### src/rtl/breakout_vga_pkg.sv
// Shared VGA raster constants, monitor states and error bit positions.
package breakout_vga_pkg;

    localparam int H_SYNC_DEF  = 96;
    localparam int H_BACK_DEF  = 48;
    localparam int H_VALID_DEF = 640;
    localparam int H_FRONT_DEF = 16;
    localparam int V_SYNC_DEF  = 2;
    localparam int V_BACK_DEF  = 33;
    localparam int V_VALID_DEF = 480;
    localparam int V_FRONT_DEF = 10;

    localparam int H_TOTAL_DEF = H_SYNC_DEF + H_BACK_DEF + H_VALID_DEF + H_FRONT_DEF;
    localparam int V_TOTAL_DEF = V_SYNC_DEF + V_BACK_DEF + V_VALID_DEF + V_FRONT_DEF;

    localparam int CNT_W = 10;
    typedef logic [CNT_W-1:0] cnt_t;

    typedef enum logic [1:0] {
        ST_IDLE    = 2'd0,
        ST_SYNCING = 2'd1,
        ST_LOCKED  = 2'd2
    } mon_state_t;

    localparam int ERR_H     = 0;
    localparam int ERR_V     = 1;
    localparam int ERR_BLANK = 2;

endpackage

### src/rtl/vga_sync_edge.sv
// Sync input register with active / inactive edge detection.
module vga_sync_edge #(
    parameter logic SYNC_ACT = 1'b1
) (
    input  logic vga_clk,
    input  logic sys_rst_n,
    input  logic sync,
    output logic act_edge,
    output logic inact_edge
);

    logic sync_q;
    logic sync_qq;

    // Both taps reset to the inactive level so reset never fakes an edge.
    always_ff @(posedge vga_clk) begin
        if (!sys_rst_n) begin
            sync_q  <= ~SYNC_ACT;
            sync_qq <= ~SYNC_ACT;
        end else begin
            sync_q  <= sync;
            sync_qq <= sync_q;
        end
    end

    assign act_edge   = (sync_q == SYNC_ACT) && (sync_qq != SYNC_ACT);
    assign inact_edge = (sync_q != SYNC_ACT) && (sync_qq == SYNC_ACT);

endmodule

### src/rtl/vga_rx_monitor.sv
// VGA sink-side checker: recovers raster position, checks sync timing,
// re-emits active pixels and sums each clean frame.
module vga_rx_monitor
    import breakout_vga_pkg::*;
#(
    parameter int   H_SYNC   = H_SYNC_DEF,
    parameter int   H_BACK   = H_BACK_DEF,
    parameter int   H_VALID  = H_VALID_DEF,
    parameter int   H_FRONT  = H_FRONT_DEF,
    parameter int   V_SYNC   = V_SYNC_DEF,
    parameter int   V_BACK   = V_BACK_DEF,
    parameter int   V_VALID  = V_VALID_DEF,
    parameter int   V_FRONT  = V_FRONT_DEF,
    parameter logic SYNC_ACT = 1'b1
) (
    input  logic        vga_clk,
    input  logic        sys_rst_n,
    input  logic        hsync,
    input  logic        vsync,
    input  logic [15:0] rgb,
    input  logic        err_clr,
    output logic        pix_valid,
    output logic [9:0]  pix_x,
    output logic [9:0]  pix_y,
    output logic [15:0] pix_data,
    output logic        frame_done,
    output logic [31:0] frame_sum,
    output logic [2:0]  err,
    output logic        locked
);

    localparam int H_TOTAL = H_SYNC + H_BACK + H_VALID + H_FRONT;
    localparam int V_TOTAL = V_SYNC + V_BACK + V_VALID + V_FRONT;

    localparam cnt_t H_TOT  = cnt_t'(H_TOTAL);
    localparam cnt_t H_LAST = cnt_t'(H_TOTAL - 1);
    localparam cnt_t H_SYN  = cnt_t'(H_SYNC);
    localparam cnt_t H_ACT0 = cnt_t'(H_SYNC + H_BACK);
    localparam cnt_t H_ACTN = cnt_t'(H_SYNC + H_BACK + H_VALID - 1);
    localparam cnt_t V_TOT  = cnt_t'(V_TOTAL);
    localparam cnt_t V_LAST = cnt_t'(V_TOTAL - 1);
    localparam cnt_t V_ACT0 = cnt_t'(V_SYNC + V_BACK);
    localparam cnt_t V_ACTN = cnt_t'(V_SYNC + V_BACK + V_VALID - 1);
    localparam cnt_t CNT_MAX = '1;

    logic h_act;
    logic h_inact;
    logic v_act;
    logic v_inact_unused;

    vga_sync_edge #(.SYNC_ACT(SYNC_ACT)) u_hsync (
        .vga_clk    (vga_clk),
        .sys_rst_n  (sys_rst_n),
        .sync       (hsync),
        .act_edge   (h_act),
        .inact_edge (h_inact)
    );

    vga_sync_edge #(.SYNC_ACT(SYNC_ACT)) u_vsync (
        .vga_clk    (vga_clk),
        .sys_rst_n  (sys_rst_n),
        .sync       (vsync),
        .act_edge   (v_act),
        .inact_edge (v_inact_unused)
    );

    mon_state_t  state;
    logic [15:0] rgb_q;
    cnt_t        h_cnt;
    cnt_t        v_cnt;
    cnt_t        h_cur;
    cnt_t        v_cur;
    logic [31:0] acc;

    // h_cur/v_cur are the position of the sample now held in rgb_q.
    always_comb begin
        h_cur = h_cnt;
        if (h_act)
            h_cur = '0;
        else if (h_cnt != CNT_MAX)
            h_cur = h_cnt + cnt_t'(1);
        v_cur = v_cnt;
        if (v_act)
            v_cur = '0;
        else if (h_act && v_cnt != CNT_MAX)
            v_cur = v_cnt + cnt_t'(1);
    end

    logic       run;
    logic       in_win;
    logic       pix_ok;
    logic       frame_ok;
    logic       any_err;
    logic [2:0] new_err;

    assign run    = (state != ST_IDLE);
    assign in_win = (h_cur >= H_ACT0) && (h_cur <= H_ACTN)
                 && (v_cur >= V_ACT0) && (v_cur <= V_ACTN);
    assign pix_ok = run && in_win;

    always_comb begin
        new_err = '0;
        new_err[ERR_H] = run && ((h_act && h_cnt != H_LAST)
                              || (h_inact && h_cur != H_SYN)
                              || (h_cur == H_TOT));
        new_err[ERR_V] = run && ((v_act && !h_act)
                              || (v_act && v_cnt != V_LAST)
                              || (v_cur == V_TOT && v_cnt != V_TOT));
        new_err[ERR_BLANK] = run && !in_win && (rgb_q != 16'd0);
    end

    assign any_err  = |new_err;
    assign frame_ok = run && v_act && !any_err;

    always_ff @(posedge vga_clk) begin
        if (!sys_rst_n) begin
            rgb_q      <= '0;
            h_cnt      <= '0;
            v_cnt      <= '0;
            acc        <= '0;
            pix_valid  <= 1'b0;
            pix_x      <= '0;
            pix_y      <= '0;
            pix_data   <= '0;
            frame_done <= 1'b0;
            frame_sum  <= '0;
            err        <= '0;
        end else begin
            rgb_q      <= rgb;
            h_cnt      <= h_cur;
            v_cnt      <= v_cur;
            pix_valid  <= pix_ok;
            pix_x      <= pix_ok ? h_cur - H_ACT0 : '0;
            pix_y      <= pix_ok ? v_cur - V_ACT0 : '0;
            pix_data   <= pix_ok ? rgb_q : '0;
            frame_done <= frame_ok;
            if (frame_ok)
                frame_sum <= acc;
            if (v_act)
                acc <= '0;
            else if (pix_ok)
                acc <= acc + {16'd0, rgb_q};
            // A fresh error outranks a simultaneous clear.
            err <= (err & ~{3{err_clr}}) | new_err;
        end
    end

    always_ff @(posedge vga_clk) begin
        if (!sys_rst_n) begin
            state  <= ST_IDLE;
            locked <= 1'b0;
        end else if (any_err) begin
            state  <= ST_IDLE;
            locked <= 1'b0;
        end else if (v_act) begin
            unique case (state)
                ST_IDLE: begin
                    state  <= ST_SYNCING;
                    locked <= 1'b0;
                end
                ST_SYNCING: begin
                    state  <= ST_LOCKED;
                    locked <= 1'b1;
                end
                ST_LOCKED: begin
                    state  <= ST_LOCKED;
                    locked <= 1'b1;
                end
                default: begin
                    state  <= ST_IDLE;
                    locked <= 1'b0;
                end
            endcase
        end
    end

endmodule

### config.mk
export PLATFORM = asap7
export DESIGN_NAME = vga_rx_monitor
export DESIGN_NICKNAME = d
export VERILOG_FILES = /design/src/rtl/breakout_vga_pkg.sv /design/src/rtl/vga_sync_edge.sv /design/src/rtl/vga_rx_monitor.sv
export SDC_FILE = /design/constraint.sdc
export NUM_CORES = 1
export LEC_CHECK = 0
export BUFFER_PORTS_ARGS = -buffer_cell BUFx2_ASAP7_75t_R
export CORE_MARGIN = 2
export CORE_UTILIZATION = 30
export CORNER = TC
export DETAILED_ROUTE_END_ITERATION = 6
export RECOVER_POWER = 25
export SYNTH_ARGS = -nofsm -noshare
export SYNTH_HDL_FRONTEND = slang
export SYNTH_SLANG_ARGS = --single-unit
export TNS_END_PERCENT = 20
### constraint.sdc
# times in ps, capacitances in fF
create_clock -name vga_clk -period 670 [get_ports vga_clk]
set_input_delay 67 -clock vga_clk [delete_from_list [all_inputs] [get_ports vga_clk]]
set_output_delay 67 -clock vga_clk [all_outputs]
set_load 5 [all_outputs]
==> out/results.ini, run 1 <==
[die]
fp.dieW_um = 22.70
coreArea_um2 = 342.0
ioPinCount = 95
fp.dieArea_um2 = 515.2
rows = 68
initial_core_util_pct = 30.66
fp.dieH_um = 22.70

[placement]
port_buffers = 94
dp_hpwl_um = 1584
gp_congestion = 0.5547
dp.cells = 982

[layout]
drive_gt1_share_pct = 42.86
areaGrowthSynthToFinish_pct = 14.57
nFillCells = 1606
final_core_util_pct = 35.13
nets = 905
multi_input_area_um2 = 53.92
seq_area_um2 = 42.87
antenna_cells = 0
fin_cells = 1032

[sta]
setup_tns_ps = 0
fin_crit_sh_pct = 83.19
setup_violations = 0
finalClockSkew_ps = 6.473
hold_violations = 0
slew_headroom_pct = 25.55
tightest_slew_ps = 238.2
slew_viol_final = 0
fmax_mhz = 1794
fin_crit_ps = 557.4
rsz0062_at_grt = false

[global_route]
grt_max_degree = 71
overflow = 0
grt_usage_pct = 4.945
grt_pass1_vias = 6191
grt_pass1_wl_um = 3238

[clocking]
cts_setup_buffers = 0
numCtsBuffers = 17
insertion_delay_ps = 86
cts_max_path_buffers = 2
htreeDepth = 4
cts_tree = built
clockRootBuffer = BUFx4
cts.clk_slew.worst_paths_ps = 18
cts.sinks = 147

[logic_synthesis]
synth_compound_area_share_pct = 17.27
yosys.area_share.simple_pct = 26.64
syn_nets = 818
yosys_most_used_dff = DFFHQNx1
syn_area_per_cell_um2 = 0.1318
netlist_area_um2 = 104.9
synthArstFlopShare_pct = 0
yosys_warnings = 1
seq_area_frac_synth_pct = 40.87
synth_comb_area_leader = simple AND/OR/NAND/NOR gates
synth_xor_area_share_pct = 5.811
synth_cells = 796
synth_cell_types = 43
yosys.area_share.adder_pct = 1.696
ys_ff_latch = 147

[setup_path]
crit_required_ps = 741
cp.arrival_ps = 628
worstRegToRegCells = 10
crit_type = reg2reg
start_kind = flip-flop
cp-end-kind = flip-flop
cp_max_fo = 19

[run_status]
status = completed

[power_and_ir_drop]
p_leak_nw = 118.9
cellPowerDensity_nw_per_um2 = 5036
finalPower_uw = 605.1
irDropWorstVdd_v = 0.001953

[detailed_routing]
drcViolationCount = 0
viasPerCell = 6.535
initialDrtViolationCount = 155
wl_um = 2116
dr.pass1.iters = 4
wl_per_cell_um = 2.050
ant_nets = 0
num_vias = 6744

[hold_path]
min_path_type = in2reg
min_path_cells = 3

[run]
drv_cap = 0

-- state kept, by name (all words and copies together) (netlist names) --
signal and count:
u_hsync.sync_q 1, rgb_q 16, pix_x 10, pix_y 10, pix_valid 1, u_vsync.sync_q 1
u_vsync.sync_qq 1, u_hsync.sync_qq 1, h_cnt 10, err 3, frame_sum 32, frame_done 1
state 1, acc 32, v_cnt 10, pix_data 16, locked 1
-- routing by layer --
layer	vias to the layer above	GRT usage, %	wire length (µm)	part of all wire [%]
M7	-	0	0	0
M6	0	0	0	0
M5	0	1.598	75	3.5
M4	66	1.898	149	7.0
M3	282	9.515	986	47
M2	3550	11.14	904	43
M1	2846	-	-	-
-- report_power, final --
| group | switching [mW] | internal, mW | total [mW] |
|---|---|---|---|
| clock network | 0.107 | 0.189 | 0.296 |
| registers | 0.00589 | 0.266 | 0.272 |
| logic | 0.0203 | 0.0166 | 0.0369 |
| total | 0.133 | 0.472 | 0.605 |
-- cell type report --
cell class	instances	share of cell area, %
Multi-Input combinational cell	500	44.87
Sequential cell	147	35.68
Timing Repair Buffer	115	7.099
Clock buffer	27	4.914
Inverter	101	3.689
Tap cell	136	3.301
Clock inverter	5	0.4126
Tie cell	1	0.03640
-- worst paths after layout --
kind | start | end | slack (ps)
worst min register to register | rgb_q[12] | pix_data[12] | 62
worst max register to register | v_cnt[2] | pix_y[1] | 113
worst min-delay path | err_clr | err[1] | 15
worst max-delay path | v_cnt[2] | pix_y[1] | 113
-- per-stage QoR --
step / setup slack, ps / area (µm²) / hold slack, ps
floorplan: 171.6 / 104.9 / 63.82
global placement: 122.3 / 112.5 / 69.76
detailed placement: 118.6 / 112.5 / 69.15
CTS: 116.8 / 120.0 / 0.08563
global route: 91.88 / 120.2 / 9.917
finish: 112.6 / 120.2 / 15.00
-- critical path, cell delays in order, from the launching register on --
cell and delay (ps):
DFFHQNx1 79, OR4x1 53, OR3x1 46, AND3x2 32
OR4x1 53, AO31x2 30, OA211x2 48, NOR3x2 44
NAND2x2 64, INVx2 49, AND3x1 33
-- cells by family after synthesis --
logic type               after synthesis
flip-flops                           147
other                                  1
AO/OA/AOI/OAI                        155
AND/OR/NAND/NOR                      294
XOR/XNOR                              38
adder cells (fa/ha/maj)               13
buffers and inverters                148
-- cells in the final DEF (no fill, tap or decap), types with 19 or more instances in the layout --
master      n
DFFHQNx1  147
BUFx2     115
INVx1     100
AND2x2     63
NAND2x1    55
OA211x2    52
AND3x1     40
OA21x2     35
NOR2x1     32
OR3x1      24
XOR2x2     24
OR2x2      22
BUFx10     19
-- synth_stat cells (12+ instances only) --
cell type	instances	area, µm²
MAJx2	12	1.575
BUFx2	42	3.062
XOR2x2	24	3.849
NAND2x1	55	4.811
OA211x2	52	6.065
OA21x2	35	3.572
DFFHQNx1	147	42.87
OR3x1	24	2.100
XNOR2x2	14	2.245
AND2x2	63	5.511
AO21x1	16	1.400
AOI21x1	16	1.866
OR4x1	17	1.735
INVx1	100	4.374
OR2x2	22	1.925
NOR2x1	32	2.799
AND3x1	40	3.499
OAI21x1	14	1.633
-- what timing repair did --
| item | 4_1_cts | 5_1_grt |
|---|---|---|
| hold endpoints to repair | 15 | 3 |
| gates resized for setup | 0 | 0 |
| setup endpoints to repair | 0 | 0 |
| hold buffers | 15 | 3 |
Note: power is estimated with default switching activity, not from simulation.
==> run 2, diff against run 1 <==
==> constraint.sdc (replaced) <==
# times in ps, capacitances in fF
create_clock -name vga_clk -period 560 [get_ports vga_clk]
set_input_delay 56 -clock vga_clk [delete_from_list [all_inputs] [get_ports vga_clk]]
set_output_delay 56 -clock vga_clk [all_outputs]
set_load 5 [all_outputs]
==> run 2 against run 1 <==
Net effect:
- total power is 18% higher
- global-route usage is 0.13 points higher
- flip-flop and latch count stayed put
- combinational power is 29% higher
- critical path type unchanged
- largest power group unchanged
==> out/results.ini, run 2 (synthesized netlist as in run 1, its figures left out) <==
[sta]
slew_headroom_pct = 52.07  ; +27 points
setup_tns_ps = 0  ; unchanged
fin_crit_ps = 532.4  ; -24.99 ps
finalClockSkew_ps = 10.51  ; +4.033 ps
fin_crit_sh_pct = 95.06  ; +12 points
rsz0062_at_grt = false
timing.final.ws_setup_ps = 27.64  ; -85.01 ps
fmax_mhz = 1878  ; +4.7%
tightest_slew_ps = 153.4  ; -84.87 ps
setup_violations = 0  ; unchanged
fin_hold_ws_ps = 6.038  ; -8.966 ps
slew_viol_final = 0  ; unchanged
hold_violations = 0  ; unchanged

[placement]
gp_congestion = 0.5653  ; +1.9%
port_buffers = 94  ; unchanged
dp_hpwl_um = 1647  ; +4.0%
dp_slack_ps = 28.95  ; -89.66 ps

[layout]
antenna_cells = 0  ; unchanged
drive_gt1_share_pct = 44.83  ; +2.0 points
final_common_cell = DFFHQNx1
largestRegisters = acc (32), frame_sum (32)
final_core_util_pct = 35.81  ; +0.68 points
areaGrowthSynthToFinish_pct = 16.78
layout_common_cells = DFFHQNx1 (147), BUFx2 (127), INVx1 (100)
nets = 937  ; +3.5%

[die]
initial_core_util_pct = 30.66  ; unchanged
coreArea_um2 = 342.0  ; unchanged
rows = 68  ; unchanged
fp.dieH_um = 22.70  ; unchanged
ioPinCount = 95  ; unchanged
fp.dieW_um = 22.70  ; unchanged
fp.dieArea_um2 = 515.2  ; unchanged

[power_and_ir_drop]
irDropWorstVdd_v = 0.002185  ; +12%
p_clk_share_pct = 48.1  ; -0.8 points
seqPwrFrac_pct = 45.3  ; +0.3 points
intPower_uw = 555.6  ; +18%
swShare_pct = 22.47  ; +0.42 points
finalPower_uw = 716.8  ; +18%
pwr-share-comb_pct = 6.6  ; +0.5 points
cellPowerDensity_nw_per_um2 = 5853  ; +16%
p_leak_nw = 122.8  ; +3.2%
p_switching_uw = 161.1  ; +21%

[setup_path]
worstRegToRegCells = 10  ; unchanged
crit_type = reg2reg
startpoint = v_cnt[3]
cp-end-kind = flip-flop
r2r-start = v_cnt[3]
cp_max_fo = 14  ; -5
rr_endpoint = acc[27]
crit_path_end = acc[27]
start_kind = flip-flop
crit_required_ps = 630  ; -111 ps
cp.arrival_ps = 603  ; -26 ps
rrSetupSlack_ps = 28  ; -85 ps

[hold_path]
min_path_type = in2reg

[clocking]
cts_max_path_buffers = 2  ; unchanged
clockRootBuffer = BUFx4
cts.clk_slew.worst_paths_ps = 16  ; -3 ps
numCtsBuffers = 17  ; unchanged
cts_resized = 0  ; unchanged
cts_tree = built
cts.sinks = 147  ; unchanged
insertion_delay_ps = 89  ; +3 ps
htreeDepth = 4  ; unchanged

[detailed_routing]
viasPerCell = 6.486  ; -0.75%
wl_um = 2175  ; +2.8%
num_vias = 6901  ; +2.3%
dr.pass1.iters = 3  ; -1
drcViolationCount = 0  ; unchanged
initialDrtViolationCount = 144  ; -7.1%
ant_nets = 0  ; unchanged
wl_per_cell_um = 2.044  ; -0.30%

[run]
drv_cap = 0  ; unchanged

[global_route]
grt_pass1_vias = 6195  ; +0.065%
grt_usage_pct = 5.075  ; +0.13 points
grt_pass1_wl_um = 3322  ; +2.6%
overflow = 0  ; unchanged
grt_max_degree = 49  ; -31%

[run_status]
status = completed

-- run 2: metrics by stage --
| stage | area (µm²) | cells |
|---|---|---|
| after CTS | 121.6 | 1052 |
| final | 122.5 | 1064 |
| after global routing | 122.5 | 1064 |
| after floorplan | 104.9 | 796 |
| after global placement | 114.1 | 1001 |
| after detailed placement | 114.1 | 1001 |
-- run 2: area by class of cell --
class,count,area (µm²)
multi-input combinational,500,53.92
sequential,147,42.87
tap,136,3.966
tie,1,0.04374
clock buffer,26,5.642
inverter,101,4.432
clock inverter,6,0.5395
fill,1650,219.6
timing repair buffer,147,11.07
-- run 2: power groups by stage --
| stage | combinational, mW | clock (mW) | sequential [mW] |
|---|---|---|---|
| floorplan | 0.0374 | 0 | 0.333 |
| global placement | 0.0443 | 0 | 0.335 |
| detailed placement | 0.0445 | 0 | 0.335 |
| CTS | 0.0468 | 0.350 | 0.325 |
| global route | 0.0503 | 0.361 | 0.325 |
| finish | 0.0475 | 0.344 | 0.325 |
-- run 2: what timing repair did --
action / 4_1_cts / 5_1_grt
hold buffers: 19 / 12
setup buffers: 0 / 0
endpoints found under the hold margin: 19 / 12
-- run 2: worst min-delay path by stage --
stage                         start           end  slack, ps  cells after the start
after floorplan              rgb[0]      rgb_q[0]         62                      1
after global placement    rgb_q[12]  pix_data[12]         70                      1
after detailed placement  rgb_q[12]  pix_data[12]         70                      1
after CTS                   rgb[10]     rgb_q[10]          2                      3
after global routing         rgb[1]      rgb_q[1]        0.5                      3
final                        rgb[1]      rgb_q[1]          6                      3
-- run 2: layer usage --
| layer | part of all wire, % | wire [µm] | GRT usage (%) | up-vias |
|---|---|---|---|---|
| M7 | 0 | 0 | 0 | - |
| M5 | 3.9 | 84 | 1.700 | 0 |
| M1 | - | - | - | 2910 |
| M3 | 45 | 977 | 9.434 | 287 |
| M6 | 0 | 0 | 0 | 0 |
| M4 | 7.7 | 168 | 1.830 | 69 |
| M2 | 43 | 946 | 11.88 | 3635 |
-- run 2: worst max-delay path, cell delays in order (launching register included) --
cell	delay (ps)
DFFHQNx1	63
OR4x1	49
OR3x1	46
AND3x2	31
OR4x1	54
AO31x2	30
OA211x2	47
OR4x1	78
OR5x1	60
XOR2x2	35
AND2x2	19
==> run 3, diff against run 2 <==
--- a/config.mk
+++ b/config.mk
@@ -10,7 +10,7 @@
 export CORE_UTILIZATION = 30
 export CORNER = TC
 export DETAILED_ROUTE_END_ITERATION = 6
-export RECOVER_POWER = 25
+export SLEW_MARGIN = 20
 export SYNTH_ARGS = -nofsm -noshare
 export SYNTH_HDL_FRONTEND = slang
 export SYNTH_SLANG_ARGS = --single-unit
==> run 3 against run 2 <==
Net effect:
- non-clock buffer count did not move
- routed wire length rose by 0.18%
- register-to-register slack about the same
- worst setup slack got worse by 0.74 ps
- largest cell class unchanged
==> out/results.ini, run 3 (synthesized netlist as in run 1, its figures left out) <==
[run_status]
status = completed

[setup_path]
cp.arrival_ps = 603  ; about the same
critPathSlowestCell = OR4x1
max_stage_delay_ps = 78  ; about the same
crit_type = reg2reg
cp-end-kind = flip-flop
rrSetupSlack_ps = 27  ; about the same
crit_required_ps = 630  ; about the same
cp_max_fo = 14  ; unchanged
crit_top_cell = OR4x1
start_kind = flip-flop
path_cells = OR4x1 > OR3x1 > AND3x2 > OR4x1 > AO31x2 > OA211x2 > OR4x1 > OR5x1 > XOR2x2 > AND2x2

[detailed_routing]
ant_nets = 0  ; unchanged
num_vias = 6893  ; -0.12%
initialDrtViolationCount = 144  ; unchanged
dr.pass1.iters = 3  ; unchanged
wl_per_cell_um = 2.048  ; +0.18%
wl_um = 2179  ; +0.18%
drcViolationCount = 0  ; unchanged
viasPerCell = 6.478  ; -0.12%

[sta]
slew_viol_final = 0  ; unchanged
timing.final.ws_setup_ps = 26.90  ; -0.7438 ps
rsz0062_at_grt = false
hold_violations = 0  ; unchanged
tightest_slew_ps = 153.9  ; +0.5760 ps
setup_violations = 0  ; unchanged
fin_crit_sh_pct = 95.20  ; +0.13 points
setup_tns_ps = 0  ; unchanged
fin_crit_ps = 533.1  ; +0.7438 ps
fmax_mhz = 1876  ; -0.14%
slew_headroom_pct = 51.89  ; -0.18 points
finalClockSkew_ps = 10.50  ; -0.006000 ps

[layout]
design_area_um2 = 122.5  ; about the same
drive_gt1_share_pct = 44.83  ; unchanged
nets = 937  ; unchanged
antenna_cells = 0  ; unchanged
final_common_cell = DFFHQNx1
nFillCells = 1649  ; -0.061%
fin_cells = 1064  ; unchanged
layout_common_cells = DFFHQNx1 (147), BUFx2 (125), INVx1 (100)
areaGrowthSynthToFinish_pct = 16.81  ; about the same
largestRegisters = acc (32), frame_sum (32)

[clocking]
cts_tree = built
cts_max_path_buffers = 2  ; unchanged
cts.clk_slew.worst_paths_ps = 16  ; about the same
cts_resized = 0  ; unchanged
numCtsBuffers = 17  ; unchanged
clockRootBuffer = BUFx4
cts.sinks = 147  ; unchanged
insertion_delay_ps = 89  ; about the same
cts_setup_buffers = 0  ; unchanged
hold_buffers = 19  ; unchanged
htreeDepth = 4  ; unchanged

[global_route]
overflow = 0  ; unchanged
grt_usage_pct = 5.075  ; unchanged
grt_pass1_wl_um = 3322  ; unchanged
grt_max_degree = 49  ; unchanged
grt_pass1_vias = 6195  ; unchanged

[power_and_ir_drop]
intPower_uw = 555.7  ; about the same
p_leak_nw = 122.9  ; about the same
p_switching_uw = 161.1  ; about the same
seqPwrFrac_pct = 45.3  ; about the same
irDropWorstVdd_v = 0.002184  ; about the same
swShare_pct = 22.47  ; about the same
finalPower_uw = 716.9  ; about the same
pwr-share-comb_pct = 6.6  ; about the same
p_clk_share_pct = 48.0  ; about the same
cellPowerDensity_nw_per_um2 = 5852  ; about the same

[die]
ioPinCount = 95  ; unchanged
coreArea_um2 = 342.0  ; unchanged
fp.dieW_um = 22.70  ; unchanged
fp.dieArea_um2 = 515.2  ; unchanged
initial_core_util_pct = 30.66  ; unchanged
rows = 68  ; unchanged
fp.dieH_um = 22.70  ; unchanged

[hold_path]
min_path_type = in2reg

[placement]
dp_hpwl_um = 1647  ; unchanged
gp_congestion = 0.5653  ; unchanged
port_buffers = 94  ; unchanged
dp_slack_ps = 28.95  ; unchanged
dpl_cell_area_um2 = 114.1  ; unchanged
dp.cells = 1001  ; unchanged

[run]
drv_cap = 0  ; unchanged

-- run 3: power by group through the flow --
stage / clock network (mW) / registers (mW) / logic [mW]
2_1_floorplan: 0 / 0.333 / 0.0374
3_3_place_gp: 0 / 0.335 / 0.0443
3_5_place_dp: 0 / 0.335 / 0.0445
4_1_cts: 0.350 / 0.325 / 0.0468
5_1_grt: 0.361 / 0.325 / 0.0504
6_report: 0.344 / 0.325 / 0.0476
-- run 3: cell type report --
type / instances / area [µm²] / share of cell area (%)
Tie cell: 1 / 0.04374 / 0.03571
Inverter: 101 / 4.432 / 3.618
Sequential cell: 147 / 42.87 / 34.99
Timing Repair Buffer: 147 / 11.10 / 9.057
Multi-Input combinational cell: 500 / 53.92 / 44.01
Clock buffer: 26 / 5.642 / 4.606
Clock inverter: 6 / 0.5395 / 0.4404
Tap cell: 136 / 3.966 / 3.237
-- run 3: through the flow --
stage          utilization, %  hold WS, ps
2_1_floorplan               -        62.05
3_3_place_gp            33.35        69.90
3_5_place_dp            33.35        70.14
4_1_cts                 35.56        1.944
5_1_grt                 35.81       0.5348
6_report                35.81        5.973
-- run 3: path summary, 6_finish.rpt --
path,end,cells after the start,start
min reg2reg,pix_data[12],1,rgb_q[12]
min,rgb_q[1],3,rgb[1]
max,acc[27],10,v_cnt[3]
max reg2reg,acc[27],10,v_cnt[3]
-- run 3: worst max-delay path, delay by kind of cell (launching register included) --
family,cells,cell delay (ps)
AO/OA/AOI/OAI,2,77
flip-flops,1,63
XOR/XNOR,1,35
AND/OR/NAND/NOR,7,338
-- run 3: per-layer routing --
metal | global-route usage [%] | vias to the layer above | wire length (µm)
M7 | 0 | - | 0
M6 | 0 | 0 | 0
M5 | 1.700 | 0 | 84
M4 | 1.830 | 69 | 167
M3 | 9.434 | 285 | 978
M2 | 11.88 | 3629 | 949
M1 | - | 2910 | -
